[config.mk]
export PLATFORM = ihp-sg13g2
export DESIGN_NAME = cam_pwr_seq
export DESIGN_NICKNAME = d
export VERILOG_FILES = /design/src/rtl/cam_pwr_seq.sv
export SDC_FILE = /design/constraint.sdc
export NUM_CORES = 1
export LEC_CHECK = 0
export ABC_AREA = 1
export ABC_CLOCK_PERIOD_IN_PS = 1800
export BUFFER_PORTS_ARGS = -buffer_cell sg13g2_buf_2
export CORE_UTILIZATION = 52
export CTS_BUF_LIST = sg13g2_buf_8
export DETAILED_ROUTE_END_ITERATION = 10
export PLACE_DENSITY = 0.73
export SLEW_MARGIN = 0
export SYNTH_ARGS = -nofsm -noshare
export SYNTH_HDL_FRONTEND = slang
export SYNTH_SLANG_ARGS = --single-unit
export TNS_END_PERCENT = 100
[constraint.sdc]
create_clock -name mclk -period 1.8 [get_ports mclk]
set_clock_uncertainty 0.05 [all_clocks]
set_input_delay 0.09 -clock mclk [delete_from_list [all_inputs] [get_ports mclk]]
set_output_delay 0.09 -clock mclk [all_outputs]
set_load 0.01 [all_outputs]
[src/rtl/cam_pwr_seq.sv]
// Camera power-up / reset sequencer, mclk domain.
// Drives the sensor PWDN and RESETB pins and the XCLK gate enable.
// Raises cam_ready once the power-down, reset and settle windows have elapsed.
// Also handles a software restart and a standby request with a timed wake-up.
// Every output is a flop loaded from the next-state decode, so all pins move
// on the same mclk edge as the state register.

module cam_pwr_seq #(
  parameter int T_PWDN   = 4096,   // cycles with PWDN high and XCLK off
  parameter int T_RST    = 2048,   // cycles with RESETB low and XCLK running
  parameter int T_SETTLE = 65536,  // cycles after RESETB release / standby exit
  parameter int CNT_W    = 24      // delay counter width
) (
  input  logic       mclk,
  input  logic       w_Reset_MCLKsync_n,
  input  logic       restart,
  input  logic       standby_req,
  output logic       cam_pwdn,
  output logic       cam_resetb,
  output logic       cam_xclk_en,
  output logic       cam_ready,
  output logic [2:0] seq_state
);

  typedef enum logic [2:0] {
    S_PWDN   = 3'd0,
    S_RST    = 3'd1,
    S_SETTLE = 3'd2,
    S_READY  = 3'd3,
    S_STBY   = 3'd4
  } state_t;

  // Terminal counts: a timed state exits on the edge where cnt == T-1,
  // so it lasts exactly T cycles counting the entry edge.
  localparam logic [CNT_W-1:0] LAST_PWDN   = CNT_W'(T_PWDN - 1);
  localparam logic [CNT_W-1:0] LAST_RST    = CNT_W'(T_RST - 1);
  localparam logic [CNT_W-1:0] LAST_SETTLE = CNT_W'(T_SETTLE - 1);
  localparam logic [CNT_W-1:0] CNT_ZERO    = {CNT_W{1'b0}};
  localparam logic [CNT_W-1:0] CNT_ONE     = CNT_W'(1);

  state_t           state_r;
  state_t           state_nxt_s;
  logic [CNT_W-1:0] cnt_r;
  logic [CNT_W-1:0] cnt_nxt_s;

  logic             pwdn_r;
  logic             resetb_r;
  logic             xclk_en_r;
  logic             ready_r;
  logic [2:0]       seq_state_r;

  logic             pwdn_nxt_s;
  logic             resetb_nxt_s;
  logic             xclk_en_nxt_s;
  logic             ready_nxt_s;

  // Next-state and delay-counter decode; restart overrides everything else.
  always_comb begin
    state_nxt_s = state_r;
    cnt_nxt_s   = cnt_r;
    if (restart) begin
      state_nxt_s = S_PWDN;
      cnt_nxt_s   = CNT_ZERO;
    end else begin
      case (state_r)
        S_PWDN: begin
          if (cnt_r == LAST_PWDN) begin
            state_nxt_s = S_RST;
            cnt_nxt_s   = CNT_ZERO;
          end else begin
            state_nxt_s = S_PWDN;
            cnt_nxt_s   = cnt_r + CNT_ONE;
          end
        end
        S_RST: begin
          if (cnt_r == LAST_RST) begin
            state_nxt_s = S_SETTLE;
            cnt_nxt_s   = CNT_ZERO;
          end else begin
            state_nxt_s = S_RST;
            cnt_nxt_s   = cnt_r + CNT_ONE;
          end
        end
        S_SETTLE: begin
          // standby_req is deliberately ignored until S_READY is reached
          if (cnt_r == LAST_SETTLE) begin
            state_nxt_s = S_READY;
            cnt_nxt_s   = CNT_ZERO;
          end else begin
            state_nxt_s = S_SETTLE;
            cnt_nxt_s   = cnt_r + CNT_ONE;
          end
        end
        S_READY: begin
          cnt_nxt_s = CNT_ZERO;
          if (standby_req) begin
            state_nxt_s = S_STBY;
          end else begin
            state_nxt_s = S_READY;
          end
        end
        S_STBY: begin
          // Wake-up re-runs the settle window but leaves RESETB released
          cnt_nxt_s = CNT_ZERO;
          if (!standby_req) begin
            state_nxt_s = S_SETTLE;
          end else begin
            state_nxt_s = S_STBY;
          end
        end
        default: begin
          // Codes 5-7 are unreachable; recover through a full power cycle
          state_nxt_s = S_PWDN;
          cnt_nxt_s   = CNT_ZERO;
        end
      endcase
    end
  end

  // Pin decode from the next state so the pin flops track the state flop.
  always_comb begin
    pwdn_nxt_s    = 1'b1;
    resetb_nxt_s  = 1'b0;
    xclk_en_nxt_s = 1'b0;
    ready_nxt_s   = 1'b0;
    case (state_nxt_s)
      S_PWDN: begin
        pwdn_nxt_s    = 1'b1;
        resetb_nxt_s  = 1'b0;
        xclk_en_nxt_s = 1'b0;
        ready_nxt_s   = 1'b0;
      end
      S_RST: begin
        pwdn_nxt_s    = 1'b0;
        resetb_nxt_s  = 1'b0;
        xclk_en_nxt_s = 1'b1;
        ready_nxt_s   = 1'b0;
      end
      S_SETTLE: begin
        pwdn_nxt_s    = 1'b0;
        resetb_nxt_s  = 1'b1;
        xclk_en_nxt_s = 1'b1;
        ready_nxt_s   = 1'b0;
      end
      S_READY: begin
        // A standby request pending on entry makes S_READY a one-cycle
        // pass-through to S_STBY; ready is withheld so it never glitches.
        pwdn_nxt_s    = 1'b0;
        resetb_nxt_s  = 1'b1;
        xclk_en_nxt_s = 1'b1;
        ready_nxt_s   = ~standby_req;
      end
      S_STBY: begin
        pwdn_nxt_s    = 1'b1;
        resetb_nxt_s  = 1'b1;
        xclk_en_nxt_s = 1'b1;
        ready_nxt_s   = 1'b0;
      end
      default: begin
        pwdn_nxt_s    = 1'b1;
        resetb_nxt_s  = 1'b0;
        xclk_en_nxt_s = 1'b0;
        ready_nxt_s   = 1'b0;
      end
    endcase
  end

  // State, counter and pin registers; async reset forces the power-down pin set.
  always_ff @(posedge mclk or negedge w_Reset_MCLKsync_n) begin
    if (!w_Reset_MCLKsync_n) begin
      state_r     <= S_PWDN;
      cnt_r       <= CNT_ZERO;
      pwdn_r      <= 1'b1;
      resetb_r    <= 1'b0;
      xclk_en_r   <= 1'b0;
      ready_r     <= 1'b0;
      seq_state_r <= 3'd0;
    end else begin
      state_r     <= state_nxt_s;
      cnt_r       <= cnt_nxt_s;
      pwdn_r      <= pwdn_nxt_s;
      resetb_r    <= resetb_nxt_s;
      xclk_en_r   <= xclk_en_nxt_s;
      ready_r     <= ready_nxt_s;
      seq_state_r <= state_nxt_s;
    end
  end

  assign cam_pwdn    = pwdn_r;
  assign cam_resetb  = resetb_r;
  assign cam_xclk_en = xclk_en_r;
  assign cam_ready   = ready_r;
  assign seq_state   = seq_state_r;

endmodule

==> results of run 1 <==
-- synthesized netlist by cell type --
cell type  count  share of area (%)
inv_1         35                7.2
nand2_2        3                1.2
a221oi_1       2                1.1
nand4_1        2               0.82
nor2b_2        1               0.48
nor3_1        20                6.9
o21ai_1        8                2.7
dfrbpq_1      31                 57
nand2_1       18                4.9
nor2b_1        5                1.7
nor4_1         2               0.82
and3_1         1               0.48
nor2_1        29                8.0
nand2b_1       2               0.69
nor3_2         4                2.5
a21oi_1        1               0.34
nand3_1        7                2.4
buf_1          1               0.27
-- power groups by stage --
stage               Clock (mW)  Sequential [mW]  Combinational, mW
CTS                      0.563            0.940             0.0258
finish                   0.554            0.941             0.0275
global route             0.596            0.941             0.0311
floorplan                    0            0.948            0.00904
global placement             0            0.947             0.0244
detailed placement           0            0.948             0.0254
-- flip-flops by register name, summed over array words and instances, names as in the netlist --
name / cells
seq_state: 3
cam_xclk_en: 1
cnt_r: 24
cam_resetb: 1
cam_pwdn: 1
cam_ready: 1
-- cell families after synthesis --
logic type | share of synthesized area, %
and+or+nand+nor | 30.9
buffers and inverters | 7.48
DFF | 57.4
AOI/OAI and AO/OA | 4.19
-- path summary, 6_finish.rpt --
check / from / end / depth (start not counted)
max: cnt_r[0] / cnt_r[23] / 11
min: restart / seq_state[2] / 2
max reg2reg: cnt_r[0] / cnt_r[23] / 11
min reg2reg: cnt_r[10] / cnt_r[10] / 2
max in group asynchronous: w_Reset_MCLKsync_n / cnt_r[15] / 3
min in group asynchronous: w_Reset_MCLKsync_n / seq_state[1] / 1
-- worst max-delay path, cell delays in order, from the launching register on --
cell and delay [ns]:
dfrbpq_2 0.19, nand2_2 0.06, nor3_2 0.11, nand4_1 0.19
nor3_2 0.14, nand3_1 0.16, nor3_2 0.17, nand3_1 0.15
nor3_2 0.18, nand3_1 0.13, nand2_1 0.06, nor2b_2 0.03
-- per-layer routing --
layer | share of wire, % | wire length [um]
Metal2 | 58 | 2400
Metal3 | 40 | 1680
Metal4 | 1.7 | 71
Metal5 | 0 | 0
-- repair_timing --
item | CTS | global route
hold buffers | 0 | 0
setup endpoints to repair | 0 | 10
resized for setup | 0 | 18
setup buffers | 0 | 17
-- per-stage QoR --
step	util (%)	TNS (ns)	cells	hold slack (ns)
final	65.6	0	213	0.0220
after global routing	65.6	-0.806	213	0.00719
after CTS	62.1	0	199	0.0162
after detailed placement	57.6	0	189	0.189
after global placement	57.6	0	189	0.193
after floorplan	-	0	172	0.105
-- layout make-up --
type	instances	area share (%)
sequential	31	48.0
clock buffer	9	6.70
multi-input combinational	105	31.0
inverter	35	6.18
clock inverter	1	0.172
timing repair buffer	32	7.96
==> impl_metrics.toml, run 1 <==
[yosys]
yosys.cell_types.count = 18
yosys_warnings = 1
avgSynthCellArea_um2 = 15.4
synthesis.nets = 176
ys_seq_elements = 31
syn_inst = 172
synthesis.area_mm2 = 0.00264
seq_area_frac_synth_pct = 57.4

[final_layout]
design_area_mm2 = 0.00317
drive_above_1_share_pct = 21.1
multi_input_area_um2 = 982
fill_cells = 242
regArea_mm2 = 0.00152
final_common_cell = "inv_1"
final_cell_mix = "33 x inv_1, 29 x dfrbpq_1, 24 x nor2_1, 21 x buf_1, 17 x nor3_1"
synthToLayoutAreaGrowth_pct = 19.9
nets = 218
diodes = 0

[global_routing]
use_metal3_pct = 8.18
track_usage_pct = 5.60
grt_pass1_vias = 1140
antenna_found_initial = 0
overflow = 0
grtUsagemetal2_pct = 15.1
busiest_layer = "Metal2"
grt_pass1_wl_mm = 6.71
gr-usage-metal4_pct = 0
grt_max_degree = 9

[placed_design]
portBuffers = 10
place_area_mm2 = 0.00279
gp_congestion = 0.532
dp_hpwl_mm = 2.98
place_ws_ns = 0.0680

[floorplan]
die_y_um = 106
die_x_um = 106
die_area_mm2 = 0.0113
nWellTaps = 0
fp.coreArea_mm2 = 0.00483
start_util_pct = 54.7
rows = 18
pin_count = 11

[sta]
fin_ws_ns = 0.0565
rsz0062_at_grt = "yes"
timing_hold_violations_final = 0
setup_viol = 0
worstMarginPinSlew_ns = 0.237
drv_fanout = 0
relSlewSlack_pct = 90.6
drv_slew = 0
fin_crit_sh_pct = 96.9
fin_crit_ns = 1.74
max_clock_freq_mhz = 574

[drt]
wl_mm = 4.15
via_per_inst = 5.62
route.detailed.drc = 0
wl_per_cell_um = 19.5
routed-via-count = 1198
ant_nets = 0
first_iter_violations = 58
dr.pass1.iters = 4

[clock_tree]
clk_latency_ns = 0.16
clock-sinks = 31
clockBufferDepth = 2
htree_levels = 3
root_buffer = "buf_8"
cts_tree = "built"
cts_buffers = 9
path_clk_slew_ns = 0.02

[pwr]
power.density_mw_per_mm2 = 480
switchingPower_mw = 0.209
power_frac_comb_pct = 1.8
total_leakage_power_nw = 122
p_seq_share_pct = 61.8
intPower_mw = 1.31
clockPowerShare_pct = 36.4
max-vdd-ir-drop_v = 0.00533
finalPower_mw = 1.52
switching_share_pct = 13.7

[hold_path]
worstHoldPathType = "input pin to flip-flop"

[critical_path]
cp_max_fo = 5
end_kind = "flip-flop"
cp_data_required_time_ns = 1.80
worstSetupPathType = "flip-flop to flip-flop"
start_kind = "flip-flop"
r2r_slack_ns = 0.06
arrival_ns = 1.74

[flow_run]
cap_violations = 0

[status]
status = "completed"
No activity file was read; power rests on OpenSTA's default activity.
==> inputs of run 2 (changes only) <==
- ABC_CLOCK_PERIOD_IN_PS: 1800 -> 1500
- PLACE_DENSITY: 0.73 -> 0.76
- clock period: 1.8 -> 1.5 ns (I/O delays scaled with it)
==> run 2 against run 1 <==
Net effect:
- the flow now finishes with violations (setup timing)
- register-to-register slack got worse by 0.16 ns
- hold slack got worse by 0.0059 ns
- non-clock buffer count is 11 higher
- power up 22%
- die area did not move
- final cell count up 8.0%
- first-iteration DRC count grew 110%
- global-route usage grew 0.56 points
- utilization grew 2.9 points
- combinational power increased by 32%
- critical path depth grew 2
- clock power rose by 25%
- critical path type unchanged
==> impl_metrics.toml, run 2 (same netlist as run 1, synthesis figures left out) <==
[status]
status = "complete, but fails checks"
violations = "setup timing"

[sta]
drv_fanout = 0
timing_hold_violations_final = 0
rsz0062_at_grt = "yes"
setup_viol = 11
fin_ws_ns = -0.101
max_clock_freq_mhz = 624
fin_crit_sh_pct = 107
relSlewSlack_pct = 90.8
fin_crit_ns = 1.60
fin_setup_tns_ns = -0.580
worstMarginPinSlew_ns = 0.231
drv_slew = 0

[placed_design]
portBuffers = 10
dp_hpwl_mm = 3.10
place_inst = 196
gp_congestion = 0.490

[clock_tree]
htree_levels = 3
clock-sinks = 31
path_clk_slew_ns = 0.03
clk_latency_ns = 0.17
cts_tree = "built"
cts_buffers = 9
clockBufferDepth = 2
root_buffer = "buf_8"

[drt]
ant_nets = 0
wl_mm = 4.68
wl_metal4_um = 199
wl_per_cell_um = 20.3
dr.pass1.iters = 4
wl_metal2_mm = 2.61
first_iter_violations = 119
routed-via-count = 1320
via_per_inst = 5.74
route.detailed.drc = 0
wl_metal3_mm = 1.86

[final_layout]
nets = 229
largest_register = "cnt_r"
final_common_cell = "inv_1"
diodes = 0
final_cell_count_no_fill = 230
final_cell_mix = "36 x inv_1, 28 x buf_1, 27 x dfrbpq_1, 23 x nor2_1, 16 x nor3_1"
drive_above_1_share_pct = 24.3
largest_reg_flops = 24
synthToLayoutAreaGrowth_pct = 25.2

[critical_path]
cp_data_required_time_ns = 1.49
arrival_ns = 1.59
start_kind = "flip-flop"
worstSetupPathType = "flip-flop to flip-flop"
end_kind = "flip-flop"
cp_max_fo = 4

[floorplan]
die_x_um = 106
fp.coreArea_mm2 = 0.00483
start_util_pct = 54.7
die_y_um = 106
die_area_mm2 = 0.0113
pin_count = 11
rows = 18
nWellTaps = 0

[pwr]
power.density_mw_per_mm2 = 562
total_leakage_power_nw = 115
max-vdd-ir-drop_v = 0.00389

[global_routing]
overflow = 0
antenna_found_initial = 0
grt_pass1_vias = 1277
track_usage_pct = 6.17
grt_max_degree = 9
grt_pass1_wl_mm = 7.28

[flow_run]
cap_violations = 0

[hold_path]
worstHoldPathType = "input pin to flip-flop"
==> run 2: path summary, 6_finish.rpt <==
check,depth (start not counted),start,to,slack (ns)
setup / recovery,13,cnt_r[0],cnt_r[19],-0.10
hold / removal,2,restart,seq_state[2],0.02
setup reg to reg,13,cnt_r[0],cnt_r[19],-0.10
hold reg to reg,2,cnt_r[6],cnt_r[6],0.26
max in group asynchronous,3,w_Reset_MCLKsync_n,cnt_r[20],0.93
min in group asynchronous,1,w_Reset_MCLKsync_n,cnt_r[10],0.07
==> run 2: per-stage QoR <==
step | power (mW) | hold slack (ns) | worst slack [ns] | cell area [um2] | util (%)
2_1_floorplan | 1.15 | 0.0896 | -0.0961 | 2650 | -
3_3_place_gp | 1.17 | 0.181 | 0.0159 | 2850 | 58.9
3_5_place_dp | 1.17 | 0.187 | -0.0740 | 2850 | 58.9
4_1_cts | 1.87 | 0.0157 | -0.0398 | 3200 | 66.2
5_1_grt | 1.91 | 0.0146 | -0.213 | 3310 | 68.5
6_report | 1.86 | 0.0161 | -0.101 | 3310 | 68.5
==> run 2: repair_timing <==
item,4_1_cts,5_1_grt
endpoints found under the setup margin,8,13
hold buffers,0,0
gates resized for setup,10,15
setup buffers,11,10
pin swaps,4,7
gates cloned,0,0
==> run 2: report_power, final <==
| group | switching (mW) | internal [mW] |
|---|---|---|
| Clock | 0.240 | 0.453 |
| Combinational | 0.0258 | 0.0106 |
| Sequential | 0.00288 | 1.13 |
==> run 2: area by class of cell <==
type,instances,area (um2)
clock inverters,7,38.1
inverters,35,201
fillers,227,1520
repair buffers,43,339
clock buffers,9,212
multi-input cells,105,992
flip-flops and latches,31,1530
==> run 2: critical path: stages, from the launching register on <==
cell and delay (ns):
dfrbpq_2 0.19, nand2_2 0.06, nor3_2 0.09, nand4_1 0.15
nor3_2 0.11, nand3_1 0.14, nor3_2 0.16, buf_2 0.13
inv_2 0.04, nor2_2 0.07, nand2_2 0.08, nor2_2 0.09
nor2_2 0.05, nor3_2 0.08
==> run 2: metal layers <==
layer   part of all wire, %  global-route usage (%)
Metal4                  4.3                       0
Metal2                   56                    16.7
Metal5                    0                       0
Metal3                   40                    8.94
==> inputs of run 3 (changes only) <==
- CORE_UTILIZATION: 52 -> 50
- PLACE_DENSITY: 0.76 -> 0.73
- REMOVE_ABC_BUFFERS: default -> 1
==> run 3 against run 2 <==
Net effect:
- the flow still finishes with violations (setup timing)
- hold slack got worse by 0.0077 ns
- count of clock-buffer cells in the layout unchanged
- sequential share of layout area increased by 0.30 points
- die area increased by 2.7%
- critical path depth decreased by 1
- first-iteration DRC count decreased by 49%
- utilization decreased by 1.5 points
- combinational power decreased by 2%
- clock power decreased by 4.3%
- largest cell class unchanged
- largest power group unchanged
==> impl_metrics.toml, run 3 (same netlist as run 1, synthesis figures left out) <==
[final_layout]
final_common_cell = "inv_1"
largest_register = "cnt_r"
final_cell_mix = "32 x inv_1, 29 x dfrbpq_1, 27 x buf_1, 22 x nor2_1, 16 x nor3_1"
fin_util_pct = 67.0
drive_above_1_share_pct = 25.6
largest_reg_flops = 24
synthToLayoutAreaGrowth_pct = 24.1
diodes = 0
nets = 228

[global_routing]
grt_max_degree = 9
track_usage_pct = 5.57
overflow = 0
antenna_found_initial = 0
grt_pass1_vias = 1247
grt_pass1_wl_mm = 6.81

[drt]
wl_mm = 4.08
wl_per_cell_um = 18.3
top_layer = "Metal4"
via_per_inst = 5.63
ant_nets = 0
wl_metal4_um = 96
route.detailed.drc = 0
wl_metal3_mm = 1.69
routed-via-count = 1255
dr.pass1.iters = 4
first_iter_violations = 61
wl_metal2_mm = 2.30

[sta]
timing_hold_violations_final = 0
holdWs_ns = 0.00832
rsz0062_at_grt = "yes"
drv_slew = 0
relSlewSlack_pct = 89.9
fin_crit_ns = 1.51
fin_setup_tns_ns = -0.0208
drv_fanout = 0
worstMarginPinSlew_ns = 0.252
fin_ws_ns = -0.0125
fin_crit_sh_pct = 101
setup_viol = 2
max_clock_freq_mhz = 661

[critical_path]
cp_data_required_time_ns = 1.49
worstSetupPathType = "flip-flop to flip-flop"
arrival_ns = 1.50
cp_max_fo = 4
end_kind = "flip-flop"
start_kind = "flip-flop"

[floorplan]
fp.coreArea_mm2 = 0.00490
die_area_mm2 = 0.0116
die_y_um = 108
nWellTaps = 0
die_x_um = 108
rows = 18
pin_count = 11
start_util_pct = 54.0

[clock_tree]
clock-sinks = 31
path_clk_slew_ns = 0.02
htree_levels = 3
cts_buffers = 9
postCtsHoldBufs = 0
root_buffer = "buf_8"
clockBufferDepth = 2
cts_tree = "built"
clk_latency_ns = 0.16

[hold_path]
worstHoldPathType = "input pin to flip-flop"

[placed_design]
dp_hpwl_mm = 2.95
place_ws_ns = -0.0289
gp_congestion = 0.500
portBuffers = 10

[status]
status = "complete, but fails checks"
violations = "setup timing"

[pwr]
max-vdd-ir-drop_v = 0.00374
total_leakage_power_nw = 121
power.density_mw_per_mm2 = 557

[flow_run]
cap_violations = 0
[run 3: timing repair]
item	in CTS	in global routing
pin swaps	0	5
endpoints found under the setup margin	5	12
resized for setup	0	30
setup buffers	1	9
[run 3: final cells by class]
cell class	instances	area, um2
Inverter	35	198
Timing Repair Buffer	42	332
Fill cell	239	1620
Sequential cell	31	1520
Clock inverter	1	5.44
Clock buffer	9	212
Multi-Input combinational cell	105	1010
[run 3: power by group]
| part | switching, mW | internal (mW) |
|---|---|---|
| combinational | 0.0252 | 0.0104 |
| clock | 0.222 | 0.440 |
| sequential | 0.00202 | 1.13 |
| total | 0.250 | 1.58 |
[run 3: stage by stage]
stage | instance area (um2) | total power, mW | std cells
floorplan | 2640 | 1.15 | 171
global placement | 2890 | 1.17 | 203
detailed placement | 2890 | 1.17 | 203
CTS | 3110 | 1.84 | 214
global route | 3280 | 1.88 | 223
finish | 3280 | 1.83 | 223
[run 3: worst paths after layout]
path / from / cells after the start / slack (ns) / end
max: cnt_r[0] / 12 / -0.01 / cnt_r[21]
min: restart / 2 / 0.008 / seq_state[2]
max reg2reg: cnt_r[0] / 12 / -0.01 / cnt_r[21]
min reg2reg: cnt_r[19] / 2 / 0.26 / cnt_r[19]
max in group asynchronous: w_Reset_MCLKsync_n / 3 / 0.90 / seq_state[2]
min in group asynchronous: w_Reset_MCLKsync_n / 1 / 0.10 / cam_resetb
[run 3: worst max-delay path: stages, from the launching register on]
cell      delay [ns]
dfrbpq_2        0.18
nand2_2         0.06
nor3_2          0.08
nand4_1         0.14
nor3_2          0.11
nand3_1         0.13
nor3_2          0.14
nand3_1         0.14
buf_1           0.10
buf_2           0.08
nor2_2          0.07
nor2_2          0.04
nor3_2          0.07
[run 3: routing by layer]
layer,global-route usage (%),vias to the layer above
Metal1,-,671
Metal2,14.7,566
Metal3,8.37,18
Metal4,0,0
Metal5,0,-
